### src/rtl/mem_wr_buffer.sv
// Posted-write buffer between an AHB slave and an SRAM port: a circular FIFO of
// {addr, data} entries with a one-cycle path to the memory request.
module mem_wr_buffer #(
  parameter int DEPTH = 4,
  parameter int AW    = 32,
  parameter int DW    = 32
) (
  input  logic                   HCLK,
  input  logic                   HRESETn,
  input  logic [AW-1:0]          mem_WR_addr,
  input  logic                   mem_write_flag,
  input  logic [DW-1:0]          HWDATA_toMem,
  output logic                   sram_req,
  output logic [AW-1:0]          sram_addr,
  output logic [DW-1:0]          sram_wdata,
  input  logic                   sram_ack,
  output logic                   buf_full,
  output logic                   buf_empty,
  output logic [$clog2(DEPTH):0] count,
  output logic                   overflow
);

  localparam int PW = $clog2(DEPTH);
  localparam int CW = PW + 1;

  logic [AW-1:0] addr_mem [DEPTH];
  logic [DW-1:0] data_mem [DEPTH];

  logic [PW-1:0] wr_ptr_q, wr_ptr_d;
  logic [PW-1:0] rd_ptr_q, rd_ptr_d;
  logic [CW-1:0] count_q, count_d;
  logic          ovf_q, ovf_d;
  logic          push, pop;

  always_comb begin
    pop      = (count_q != '0) && sram_ack;
    // A full buffer still accepts a write when the head leaves in the same cycle.
    push     = mem_write_flag && ((count_q != CW'(DEPTH)) || pop);
    wr_ptr_d = wr_ptr_q;
    rd_ptr_d = rd_ptr_q;
    count_d  = count_q;
    ovf_d    = ovf_q | (mem_write_flag & ~push);
    if (push) wr_ptr_d = wr_ptr_q + PW'(1);
    if (pop)  rd_ptr_d = rd_ptr_q + PW'(1);
    case ({push, pop})
      2'b10:   count_d = count_q + CW'(1);
      2'b01:   count_d = count_q - CW'(1);
      default: count_d = count_q;
    endcase
  end

  always_ff @(posedge HCLK or negedge HRESETn) begin
    if (!HRESETn) begin
      wr_ptr_q <= '0;
      rd_ptr_q <= '0;
      count_q  <= '0;
      ovf_q    <= 1'b0;
    end else begin
      wr_ptr_q <= wr_ptr_d;
      rd_ptr_q <= rd_ptr_d;
      count_q  <= count_d;
      ovf_q    <= ovf_d;
    end
  end

  // Entry storage carries no reset; only the pointers decide what is valid.
  always_ff @(posedge HCLK) begin
    if (push) begin
      addr_mem[wr_ptr_q] <= mem_WR_addr;
      data_mem[wr_ptr_q] <= HWDATA_toMem;
    end
  end

  assign sram_req   = (count_q != '0);
  assign sram_addr  = addr_mem[rd_ptr_q];
  assign sram_wdata = data_mem[rd_ptr_q];
  assign buf_full   = (count_q == CW'(DEPTH));
  assign buf_empty  = (count_q == '0);
  assign count      = count_q;
  assign overflow   = ovf_q;

endmodule

### config.mk
export PLATFORM = ihp-sg13g2
export DESIGN_NAME = mem_wr_buffer
export DESIGN_NICKNAME = d
export VERILOG_FILES = /design/src/rtl/mem_wr_buffer.sv
export SDC_FILE = /design/constraint.sdc
export NUM_CORES = 1
export LEC_CHECK = 0
export ABC_AREA = 1
export ABC_CLOCK_PERIOD_IN_PS = 2500
export BUFFER_PORTS_ARGS = -buffer_cell sg13g2_buf_2
export CORE_MARGIN = 25
export CORE_UTILIZATION = 60
export CTS_CLUSTER_SIZE = 7
export DETAILED_ROUTE_END_ITERATION = 7
export PLACE_DENSITY = 0.84
export SETUP_SLACK_MARGIN = 0.02
export SLEW_MARGIN = 20
export SYNTH_ARGS = -nofsm -noshare
export SYNTH_HDL_FRONTEND = slang
export SYNTH_SLANG_ARGS = --single-unit
export TNS_END_PERCENT = 10
### constraint.sdc
create_clock -name HCLK -period 2.5 [get_ports HCLK]
set_input_delay 0.25 -clock HCLK [delete_from_list [all_inputs] [get_ports HCLK]]
set_output_delay 0.25 -clock HCLK [all_outputs]
set_load 0.01 [all_outputs]
# Yosys cells after proc, flatten, opt, wreduce, memory -nomap -nowiden

Memory sizes are Yosys's and may differ from the RTL's.
Index checks and enable logic that the tools add are counted.

Register bits after elaboration: 8
Bits in writable memories: 256
Output and inout port bits: 71
Logic and storage cells: 26
Memories kept: 2

Memory list:

| name     | depth | width | read ports | clocked after memory_dff | write ports | line | text |
|---|---|---|---|---|---|---|---|
| addr_mem | 4     | 32    | 1          | 0                        | 1           | 26   | `logic [AW-1:0] addr_mem [DEPTH];` |
| data_mem | 4     | 32    | 1          | 0                        | 1           | 27   | `logic [DW-1:0] data_mem [DEPTH];` |

$add $sub $neg: 4
Eq/ne operators: 4
Mux-type cells: 3
Bitwise operators: 3
Reductions and logical operators: 6

Operator list:

| kind                  | number |
|---|---|
| $pmux W3 S2           | 1 |
| $add A2 B1 Y2 const B | 2 |
| $add A3 B1 Y3 const B | 1 |
| $eq A3 B3 Y1 const B  | 1 |
| $logic_not A3 Y1      | 1 |
| $ne A3 B3 Y1 const B  | 1 |
| $reduce_bool A3 Y1    | 1 |
| $sub A3 B1 Y3 const B | 1 |
| $eq A2 B1 Y1 const B  | 1 |
| $eq A2 B2 Y1 const B  | 1 |
| $logic_and A1 B1 Y1   | 2 |
| $mux W1               | 2 |
| $reduce_bool A2 Y1    | 1 |
| $and A1 B1 Y1         | 1 |
| $logic_or A1 B1 Y1    | 1 |
| $not A1 Y1            | 1 |
| $or A1 B1 Y1          | 1 |

# Depth between registers and ports, before layout

Gate-level depths: netlist (run 1).

Word-level depth: 7
Gate-level depth with buffers: 9

# Least setup slack after synthesis (run 1)

No wires, ideal clock.

Path type: register -> register
From: register count_q[2], in the netlist count[2]
To: memory addr_mem[1][0]
Data arrival time: 933 ps
Required time: 2374 ps
Slack: 1441 ps
Stages on the path, launching flop included: 10
Path buffers: 3
Cells stage by stage: dfrbpq_1 inv_4 nor3_2 a21oi_2 nand3_1 buf_4 buf_16 buf_16 nand2_2 o21ai_1

Cells in the longest elaborated chain, start to end: 6
Elaborated cells on any way between the ends: 7
Classes of those cells: eq/ne: 1; mux: 2; reduce/logical: 4

RTL lines:

| item                            | line | text |
|---|---|---|
| start: declaration              | 31   | `logic [CW-1:0] count_q, count_d;` |
| start signal: assignment        | 61   | `count_q <= count_d;` |
| $reduce_bool A3 Y1              | 36   | `pop = (count_q != '0) && sram_ack;` |
| $logic_and A1 B1 Y1             | 36   |  |
| $logic_or A1 B1 Y1 *            | 38   | `push = mem_write_flag && ((count_q != CW'(DEPTH)) \|\| pop);` |
| $logic_and A1 B1 Y1 *           | 38   |  |
| $mux W1 *                       | 68   | `if (push) begin` |
| $mux W1 (not written as such) * | 69   | `addr_mem[wr_ptr_q] <= mem_WR_addr;` |
| end: declaration                | 26   |  |

Every way passes the cells marked *; elsewhere a longest branch is shown, timed or not.

# Worst setup path after layout (run 1)

From: register rd_ptr_q[0]
To: output sram_wdata[4]

Cells in the longest elaborated chain, start to end: 1

RTL lines:

| item                     | line | text |
|---|---|---|
| start: declaration       | 30   | `logic [PW-1:0] rd_ptr_q, rd_ptr_d;` |
| start signal: assignment | 60   | `rd_ptr_q <= rd_ptr_d;` |
| $mem_v2 Z4 W32           | -    |  |
| end: declaration         | 15   | `output logic [DW-1:0] sram_wdata,` |

Every way passes these cells.

==> results of run 1 <==
-- power by group --
part	switching [W]	internal, W
combinational	0.00295	0.00189
clock	0.00127	0.00258
sequential	0.000828	0.00838
total	0.00504	0.0129
-- registers in the layout, indices dropped and copies added (netlist names) --
name	cells
overflow	1
rd_ptr_q	2
wr_ptr_q	2
addr_mem	128
data_mem	128
count	3
-- final cells by class --
type,instances,area [sq um],share of cell area
Inverter,74,408,0.0148
Sequential cell,264,12900,0.470
Clock inverter,1,7.26,0.000264
Timing Repair Buffer,287,2360,0.0855
Multi-Input combinational cell,863,7940,0.289
Tie cell,256,1860,0.0675
Clock buffer,49,2030,0.0736
-- cells by family (layout without fill, tap and decap cells) --
logic type	count (synthesis)	count (layout)	share of synthesized area
buffers and inverters	177	411	0.114
xor gates and xnor gates	6	6	0.00370
AOI/OAI and AO/OA	451	451	0.179
DFF	264	264	0.549
and+or+nand+nor	406	406	0.155
other	1	256	0.000308
-- worst paths after layout --
| path | endpoint |
|---|---|
| max | sram_wdata[4] |
| min | data_mem[3][27] |
| max reg2reg | addr_mem[0][4] |
| min reg2reg | addr_mem[2][11] |
| max in group asynchronous | wr_ptr_q[1] |
| min in group asynchronous | count[0] |
-- through the flow --
stage	utilization	std cells	worst slack (ns)
floorplan	-	1560	1.44
global placement	0.658	1744	0.851
detailed placement	0.658	1744	0.789
CTS	0.710	1794	0.587
global route	0.710	1794	0.444
finish	0.710	1794	0.627
-- layer usage --
metal / vias up / track usage
Metal1: 5281 / -
Metal5: - / 0
Metal2: 4633 / 0.239
Metal4: 0 / 0.000703
Metal3: 241 / 0.138
-- placed cells by master (no fill, tap or decap), types with 2 or more instances in the layout --
cell	Yosys	final
dfrbpq_1	264	264
o21ai_1	257	257
tiehi	1	256
nand2_1	208	208
nand2_2	183	183
buf_2	15	146
buf_1	28	140
a21oi_1	129	129
inv_1	73	73
a22oi_1	64	64
buf_16	26	40
buf_8	28	9
nand3_1	8	8
xnor2_1	4	4
nor2_1	3	3
xor2_1	2	2
-- tightest hold or removal path, cell delays in order --
cell and delay [ns]:
buf_2 0.06, inv_1 0.07, o21ai_1 0.07
==> metrics.txt, run 1 <==
DRT iter0 DRCs=707; DRC=0; die span in x=248 um; core footprint=38800 sq um; Final setup viols=0; drt pass-1 iters=5; static leakage=889 nW; n_diodes=0; CP Capture Type=primary output; Die Ht=248 um; CP top delay family=buffers and inverters; startpoint types=flop; fin crit period=1.87 ns; cell area after layout=27500 sq um; crit path max fanout=8; row count=52; Main synth FF type=dfrbpq_1; crit path cell chain=inv_1, buf_1, buf_1, buf_1, nand2_1, a22oi_1, buf_2; R2R depth=9; Cell Area, Synth=23600 sq um; Max-Cap Viols=0; Post-CTS Setup Inserts=0; CP startpoint=rd_ptr_q[0]; slowest stage cell, crit path=dfrbpq_1; I/O Pins=139; top sig layer=Metal4; CP arrival=1.62 ns; IO buf count=138; CTS tree=built; routed length per placed instance=24.3 um; hold depth=3; Clock Pin Slew Worst Setup and Hold Paths=0.02 ns; gr ovfl total=0; initial antenna violation count=0; max-slew violation count=0; max-fanout violation count=0; clock sink count=264; Relative slew margins=0.881; Worst EP required=2.25 ns; placed instance area=25500 sq um; Vias/cell=5.66; largest net degree at the start of global routing=9; critical setup path kind=flop to primary output; clock latency on the worst-skew pair=0.30 ns; post-synth top area share=0.549; Initial Util=0.608; r2r setup slk=0.86 ns; CP most frequent cell=buf_1; Metal4 wire length=1250 um; wire length on Metal2=23900 um; Die ar.=61600 sq um; Syn Inst Count=1305; Yosys Warn Count=1; Synth cell types=23; final net count=1861; tapcell count=0; period utilisation layout=0.749; slowest cell delay on critical path=0.22 ns; routability cong.=0.519; CTS resizes=0; Post-CTS Hold Buffers=0; Min-Delay Startpoint=HWDATA_toMem[27]; synthesized flop and latch total=264; All-Layer GR Usage=0.0917; final hold slack=0.179 ns; worst reg2reg startpoint=count[2]; share of cells above drive strength 1=0.214; Post-synth top cells=264 x dfrbpq_1, 257 x o21ai_1, 208 x nand2_1; worst-case clock skew=0.00838 ns; clock buffer depth=3; Worst Tran Pin Value=0.297 ns; Vias=10200; Mapped Avg Cell Area=18.1 sq um; Final Hold Fails=0; fmax=0.534 GHz; post-synth top area cell=dfrbpq_1; status=complete, no violations; total CTS buffers=47; Worst Path Buf+Inv=5; fillers=1755; total power=0.0179 W; total wire length=43500 um; count leader, synth=dfrbpq_1; Metal3 routed WL=18400 um; Hold/Removal Path Class=primary input to flop; power per cell area=650 nW/um^2; H-tree levels=3; vias in the first global route=10400; Levels on crit path=7; sequential-to-total area share from yosys stat=0.549; synth top area cells=dfrbpq_1 55%, o21ai_1 9.9%, nand2_2 8.5%; post-route setup TNS=0 ns; Layout area overhead=16.9%; VDD IR max=0.0104 V; first-pass GRT wire length=68100 um; Clock Tree Root=buf_8; Detailed Place HPWL=33300 um; RSZ-0062 raised after global routing=no; post-detailed-route count of antenna-violating nets=0
(Power assumes the default switching activity.)
==> run 2: changes to the inputs <==
--- a/config.mk
+++ b/config.mk
@@ -6,13 +6,13 @@
 export NUM_CORES = 1
 export LEC_CHECK = 0
 export ABC_AREA = 1
-export ABC_CLOCK_PERIOD_IN_PS = 2500
+export ABC_CLOCK_PERIOD_IN_PS = 1630
 export BUFFER_PORTS_ARGS = -buffer_cell sg13g2_buf_2
 export CORE_MARGIN = 25
-export CORE_UTILIZATION = 60
+export CORE_UTILIZATION = 53
 export CTS_CLUSTER_SIZE = 7
 export DETAILED_ROUTE_END_ITERATION = 7
-export PLACE_DENSITY = 0.84
+export PLACE_DENSITY = 0.78
 export SETUP_SLACK_MARGIN = 0.02
 export SLEW_MARGIN = 20
 export SYNTH_ARGS = -nofsm -noshare
==> constraint.sdc (replaced) <==
create_clock -name HCLK -period 1.63 [get_ports HCLK]
set_input_delay 0.163 -clock HCLK [delete_from_list [all_inputs] [get_ports HCLK]]
set_output_delay 0.163 -clock HCLK [all_outputs]
set_load 0.01 [all_outputs]
==> metrics.txt, run 2 (synthesis gave the netlist of run 1 again) <==
routed length per placed instance=23.8 um; final net count=1882; r2r setup slk=0.20 ns; H-tree levels=3; largest net degree at the start of global routing=9; clock sink count=264; fin crit period=1.50 ns; Die ar.=68000 sq um; crit path cell chain=buf_4, buf_2, buf_1, a21oi_1, a22oi_1, buf_2; IO buf count=138; max-fanout violation count=0; max-slew violation count=0; Setup WS pre-CTS=0.189 ns; CP Capture Type=primary output; clock latency on the worst-skew pair=0.31 ns; power per cell area=993 nW/um^2; post-detailed-route count of antenna-violating nets=0; VDD IR max=0.0325 V; Die Ht=261 um; final hold slack=0.0932 ns; CP arrival=1.34 ns; Max-Cap Viols=0; Worst EP required=1.47 ns; worst-case clock skew=0.00654 ns; Final Hold Fails=0; capturing point of the worst reg2reg path=data_mem[2][27]; initial antenna violation count=0; Min-Delay Startpoint=HWDATA_toMem[5]; die span in x=261 um; Layout area overhead=18.1%; total wire length=43200 um; n_diodes=0; critical setup path kind=flop to primary output; hold depth=3; Metal4 wire length=675 um; fmax=0.665 GHz; Clock Tree Root=buf_8; I/O Pins=139; vias in the first global route=10300; worst reg2reg startpoint=count[2]; tapcell count=0; Vias/cell=5.50; Final setup viols=0; All-Layer GR Usage=0.0827; CP most frequent cell=buf_2; most common cell after layout, fill and taps aside=dfrbpq_1; core footprint=43700 sq um; total CTS buffers=47; CTS tree=built; static leakage=1180 nW; Vias=9982; Worst Hold Path EP=data_mem[1][5]; Clock Pin Slew Worst Setup and Hold Paths=0.02 ns; setup slack after layout=0.126 ns; post-route setup TNS=0 ns; R2R depth=9; Post-CTS Hold Buffers=0; Worst Tran Pin Value=0.233 ns; period utilisation layout=0.923; Post-CTS Setup Inserts=0; slowest cell delay on critical path=0.23 ns; RSZ-0062 raised after global routing=yes; Relative slew margins=0.907; clock buffer depth=3; Initial Util=0.539; drt pass-1 iters=4; startpoint types=flop; status=complete, no violations; DRC=0; wire length on Metal2=23100 um; Metal3 routed WL=19500 um; DRT iter0 DRCs=494; Hold/Removal Path Class=primary input to flop; row count=55; commonest non-fill, non-tap cells in the layout=263 x dfrbpq_1, 257 x o21ai_1, 256 x tiehi; first-pass GRT wire length=67700 um; routability cong.=0.530; gr ovfl total=0; Detailed Place HPWL=32900 um; slowest stage cell, crit path=dfrbpq_2; share of cells above drive strength 1=0.235; crit path max fanout=8
==> run 2: changes by cell type in the layout (fill, tap and decap cells not counted), sizes merged <==
cell,change
buf,+21
==> run 2: report_power, final <==
group | switching, W | internal [W] | total (W)
registers | 0.00124 | 0.0129 | 0.0141
clock network | 0.00197 | 0.00396 | 0.00593
logic | 0.00453 | 0.00309 | 0.00763
total | 0.00774 | 0.0199 | 0.0276
==> run 2: what timing repair did <==
action,4_1_cts,5_1_grt
endpoints found under the setup margin,22,58
pin swaps,0,1
gates resized for setup,11,15
==> run 2: worst max path at each step <==
stage,startpoint,end,slack [ns],depth (start not counted)
global placement,count[2],data_mem[2][30],0.23,9
CTS,rd_ptr_q[0],sram_wdata[12],0.02,6
finish,rd_ptr_q[0],sram_addr[16],0.13,6
floorplan,count[2],addr_mem[1][0],0.57,9
detailed placement,count[2],data_mem[2][27],0.19,9
global route,rd_ptr_q[0],sram_wdata[26],0.01,7
==> run 2: cell type report <==
cell class / instances / area [sq um]
fill: 2177 / 15900
sequential: 264 / 12900
multi-input combinational: 863 / 7940
timing repair buffer: 308 / 2650
clock buffer: 49 / 2030
tie: 256 / 1860
inverter: 74 / 408
clock inverter: 1 / 7.26
==> run 2: per-layer routing <==
layer / track usage / vias to the layer above / part of all wire
Metal5: 0 / - / 0
Metal3: 0.134 / 155 / 0.45
Metal4: 0 / 0 / 0.016
Metal1: - / 5334 / -
Metal2: 0.203 / 4493 / 0.53
==> run 2: through the flow <==
stage,std cells,area (sq um),util,total power [W]
floorplan,1560,25400,-,0.0195
global placement,1765,25700,0.589,0.0214
detailed placement,1765,25700,0.589,0.0217
CTS,1815,27800,0.636,0.0277
global route,1815,27800,0.637,0.0291
finish,1815,27800,0.637,0.0276
==> run 2: worst max-delay path: cells and delay by family, from the launching register on <==
| family | cells | cell delay, ns |
|---|---|---|
| AO/OA/AOI/OAI | 2 | 0.24 |
| buffers and inverters | 4 | 0.58 |
| flip-flops | 1 | 0.23 |
==> run 3: changes to the inputs <==
--- a/config.mk
+++ b/config.mk
@@ -8,11 +8,11 @@
 export ABC_AREA = 1
 export ABC_CLOCK_PERIOD_IN_PS = 1630
 export BUFFER_PORTS_ARGS = -buffer_cell sg13g2_buf_2
+export CAP_MARGIN = 5
 export CORE_MARGIN = 25
-export CORE_UTILIZATION = 53
+export CORE_UTILIZATION = 35
 export CTS_CLUSTER_SIZE = 7
 export DETAILED_ROUTE_END_ITERATION = 7
-export PLACE_DENSITY = 0.78
 export SETUP_SLACK_MARGIN = 0.02
 export SLEW_MARGIN = 20
 export SYNTH_ARGS = -nofsm -noshare
==> metrics.txt, run 3 (synthesis gave the netlist of run 1 again) <==
Die Ht=309 um; critical setup path kind=flop to primary output; fmax=0.678 GHz; Final setup viols=0; post-layout util=0.420; crit path max fanout=8; NetSw=0.00768 W; Final Non-Filler Cells=1817; Detailed Place HPWL=34300 um; worst-case clock skew=0.00580 ns; Max-Cap Viols=0; gr ovfl total=0; Worst EP required=1.47 ns; sw frac=0.277; post-route setup TNS=0 ns; Flop pwr share=0.509; Vias=9697; drt pass-1 iters=4; fin crit period=1.47 ns; post-detailed-route count of antenna-violating nets=0; initial antenna violation count=0; RSZ-0062 raised after global routing=yes; max-fanout violation count=0; Comb power frac=0.275; Cell Int Power=0.0200 W; tapcell count=0; Vias/cell=5.34; first-pass GRT wire length=67500 um; slowest stage cell, crit path=dfrbpq_2; I/O Pins=139; startpoint types=flop; commonest non-fill, non-tap cells in the layout=262 x dfrbpq_1, 257 x o21ai_1, 256 x tiehi; VDD IR max=0.0163 V; largest net degree at the start of global routing=9; vias in the first global route=10300; CP arrival=1.31 ns; Metal3 routed WL=19800 um; power per cell area=991 nW/um^2; Relative slew margins=0.910; row count=68; slowest cell delay on critical path=0.23 ns; Metal4 wire length=249 um; Layout area overhead=18.6%; share of cells above drive strength 1=0.235; period utilisation layout=0.904; top sig layer=Metal5; clock latency on the worst-skew pair=0.31 ns; n_diodes=0; Post-CTS Setup Inserts=0; CTS tree=built; clock buffer depth=3; total CTS buffers=47; dpl cells=1767; Hold/Removal Path Class=primary input to flop; crit path cell chain=inv_1, buf_1, buf_1, buf_2, nand2_1, a22oi_1, buf_2; core footprint=66500 sq um; DRT iter0 DRCs=365; Worst Tran Pin Value=0.226 ns; Clock power frac=0.216; Final Hold Fails=0; IO buf count=138; CP Capture Type=primary output; All-Layer GR Usage=0.0597; Initial Util=0.354; Clock Pin Slew Worst Setup and Hold Paths=0.03 ns; register area=12900 sq um; DRC=0; most common cell after layout, fill and taps aside=dfrbpq_1; routability cong.=0.498; total wire length=44000 um; routed length per placed instance=24.2 um; multi-input gate area in the final layout=7940 sq um; Die ar.=95800 sq um; status=complete, no violations; final net count=1884; H-tree levels=3; static leakage=2560 nW; fillers=4115; wire length on Metal2=23900 um; Clock Tree Root=buf_8; max-slew violation count=0; die span in x=309 um; clock sink count=264
[run 3: routing by layer]
layer | up-vias | global-route usage
Metal3 | 56 | 0.101
Metal1 | 5346 | -
Metal4 | 2 | 0
Metal2 | 4293 | 0.141
Metal5 | - | 0
[run 3: worst paths after layout]
path / startpoint / endpoint / slack (ns) / cells past startpoint
setup / recovery: rd_ptr_q[0] / sram_wdata[5] / 0.16 / 7
hold / removal: HWDATA_toMem[6] / data_mem[2][6] / 0.09 / 3
setup reg to reg: count[2] / data_mem[2][7] / 0.19 / 9
hold reg to reg: data_mem[2][6] / data_mem[2][6] / 0.28 / 2
max in group asynchronous: HRESETn / rd_ptr_q[0] / 1.47 / 1
min in group asynchronous: HRESETn / rd_ptr_q[1] / 0.14 / 1
[run 3: final cells by class]
cell class | count | share of cell area
repair buffers | 310 | 0.0983
clock buffers | 49 | 0.0726
flip-flops and latches | 264 | 0.463
tie cells | 256 | 0.0665
clock inverters | 1 | 0.000260
inverters | 74 | 0.0148
multi-input cells | 863 | 0.284
[run 3: repair_timing]
item	4_1_cts	5_1_grt
hold buffers	0	0
gates resized for setup	6	16
setup endpoints to repair	41	44
[run 3: critical path: cells and delay by family (launching register included)]
family / cells / cell delay (ns)
buffers and inverters: 5 / 0.62
DFF: 1 / 0.23
AOI/OAI and AO/OA: 1 / 0.10
and+or+nand+nor: 1 / 0.06
[run 3: power by group through the flow]
stage	registers, W	clock network (W)	logic [W]
finish	0.0141	0.00598	0.00762
CTS	0.0141	0.00609	0.00773
global route	0.0143	0.00634	0.00863
floorplan	0.0138	0	0.00570
global placement	0.0141	0	0.00753
detailed placement	0.0142	0	0.00769
[run 3: stage by stage]
stage	cell area, sq um	hold WS (ns)	setup slack (ns)	power (W)
after floorplan	25400	0.260	0.571	0.0195
after global placement	25800	0.277	0.244	0.0216
after detailed placement	25800	0.281	0.0937	0.0219
after CTS	27900	0.0542	0.0203	0.0279
after global routing	27900	0.0564	-0.0418	0.0293
final	27900	0.0940	0.156	0.0277
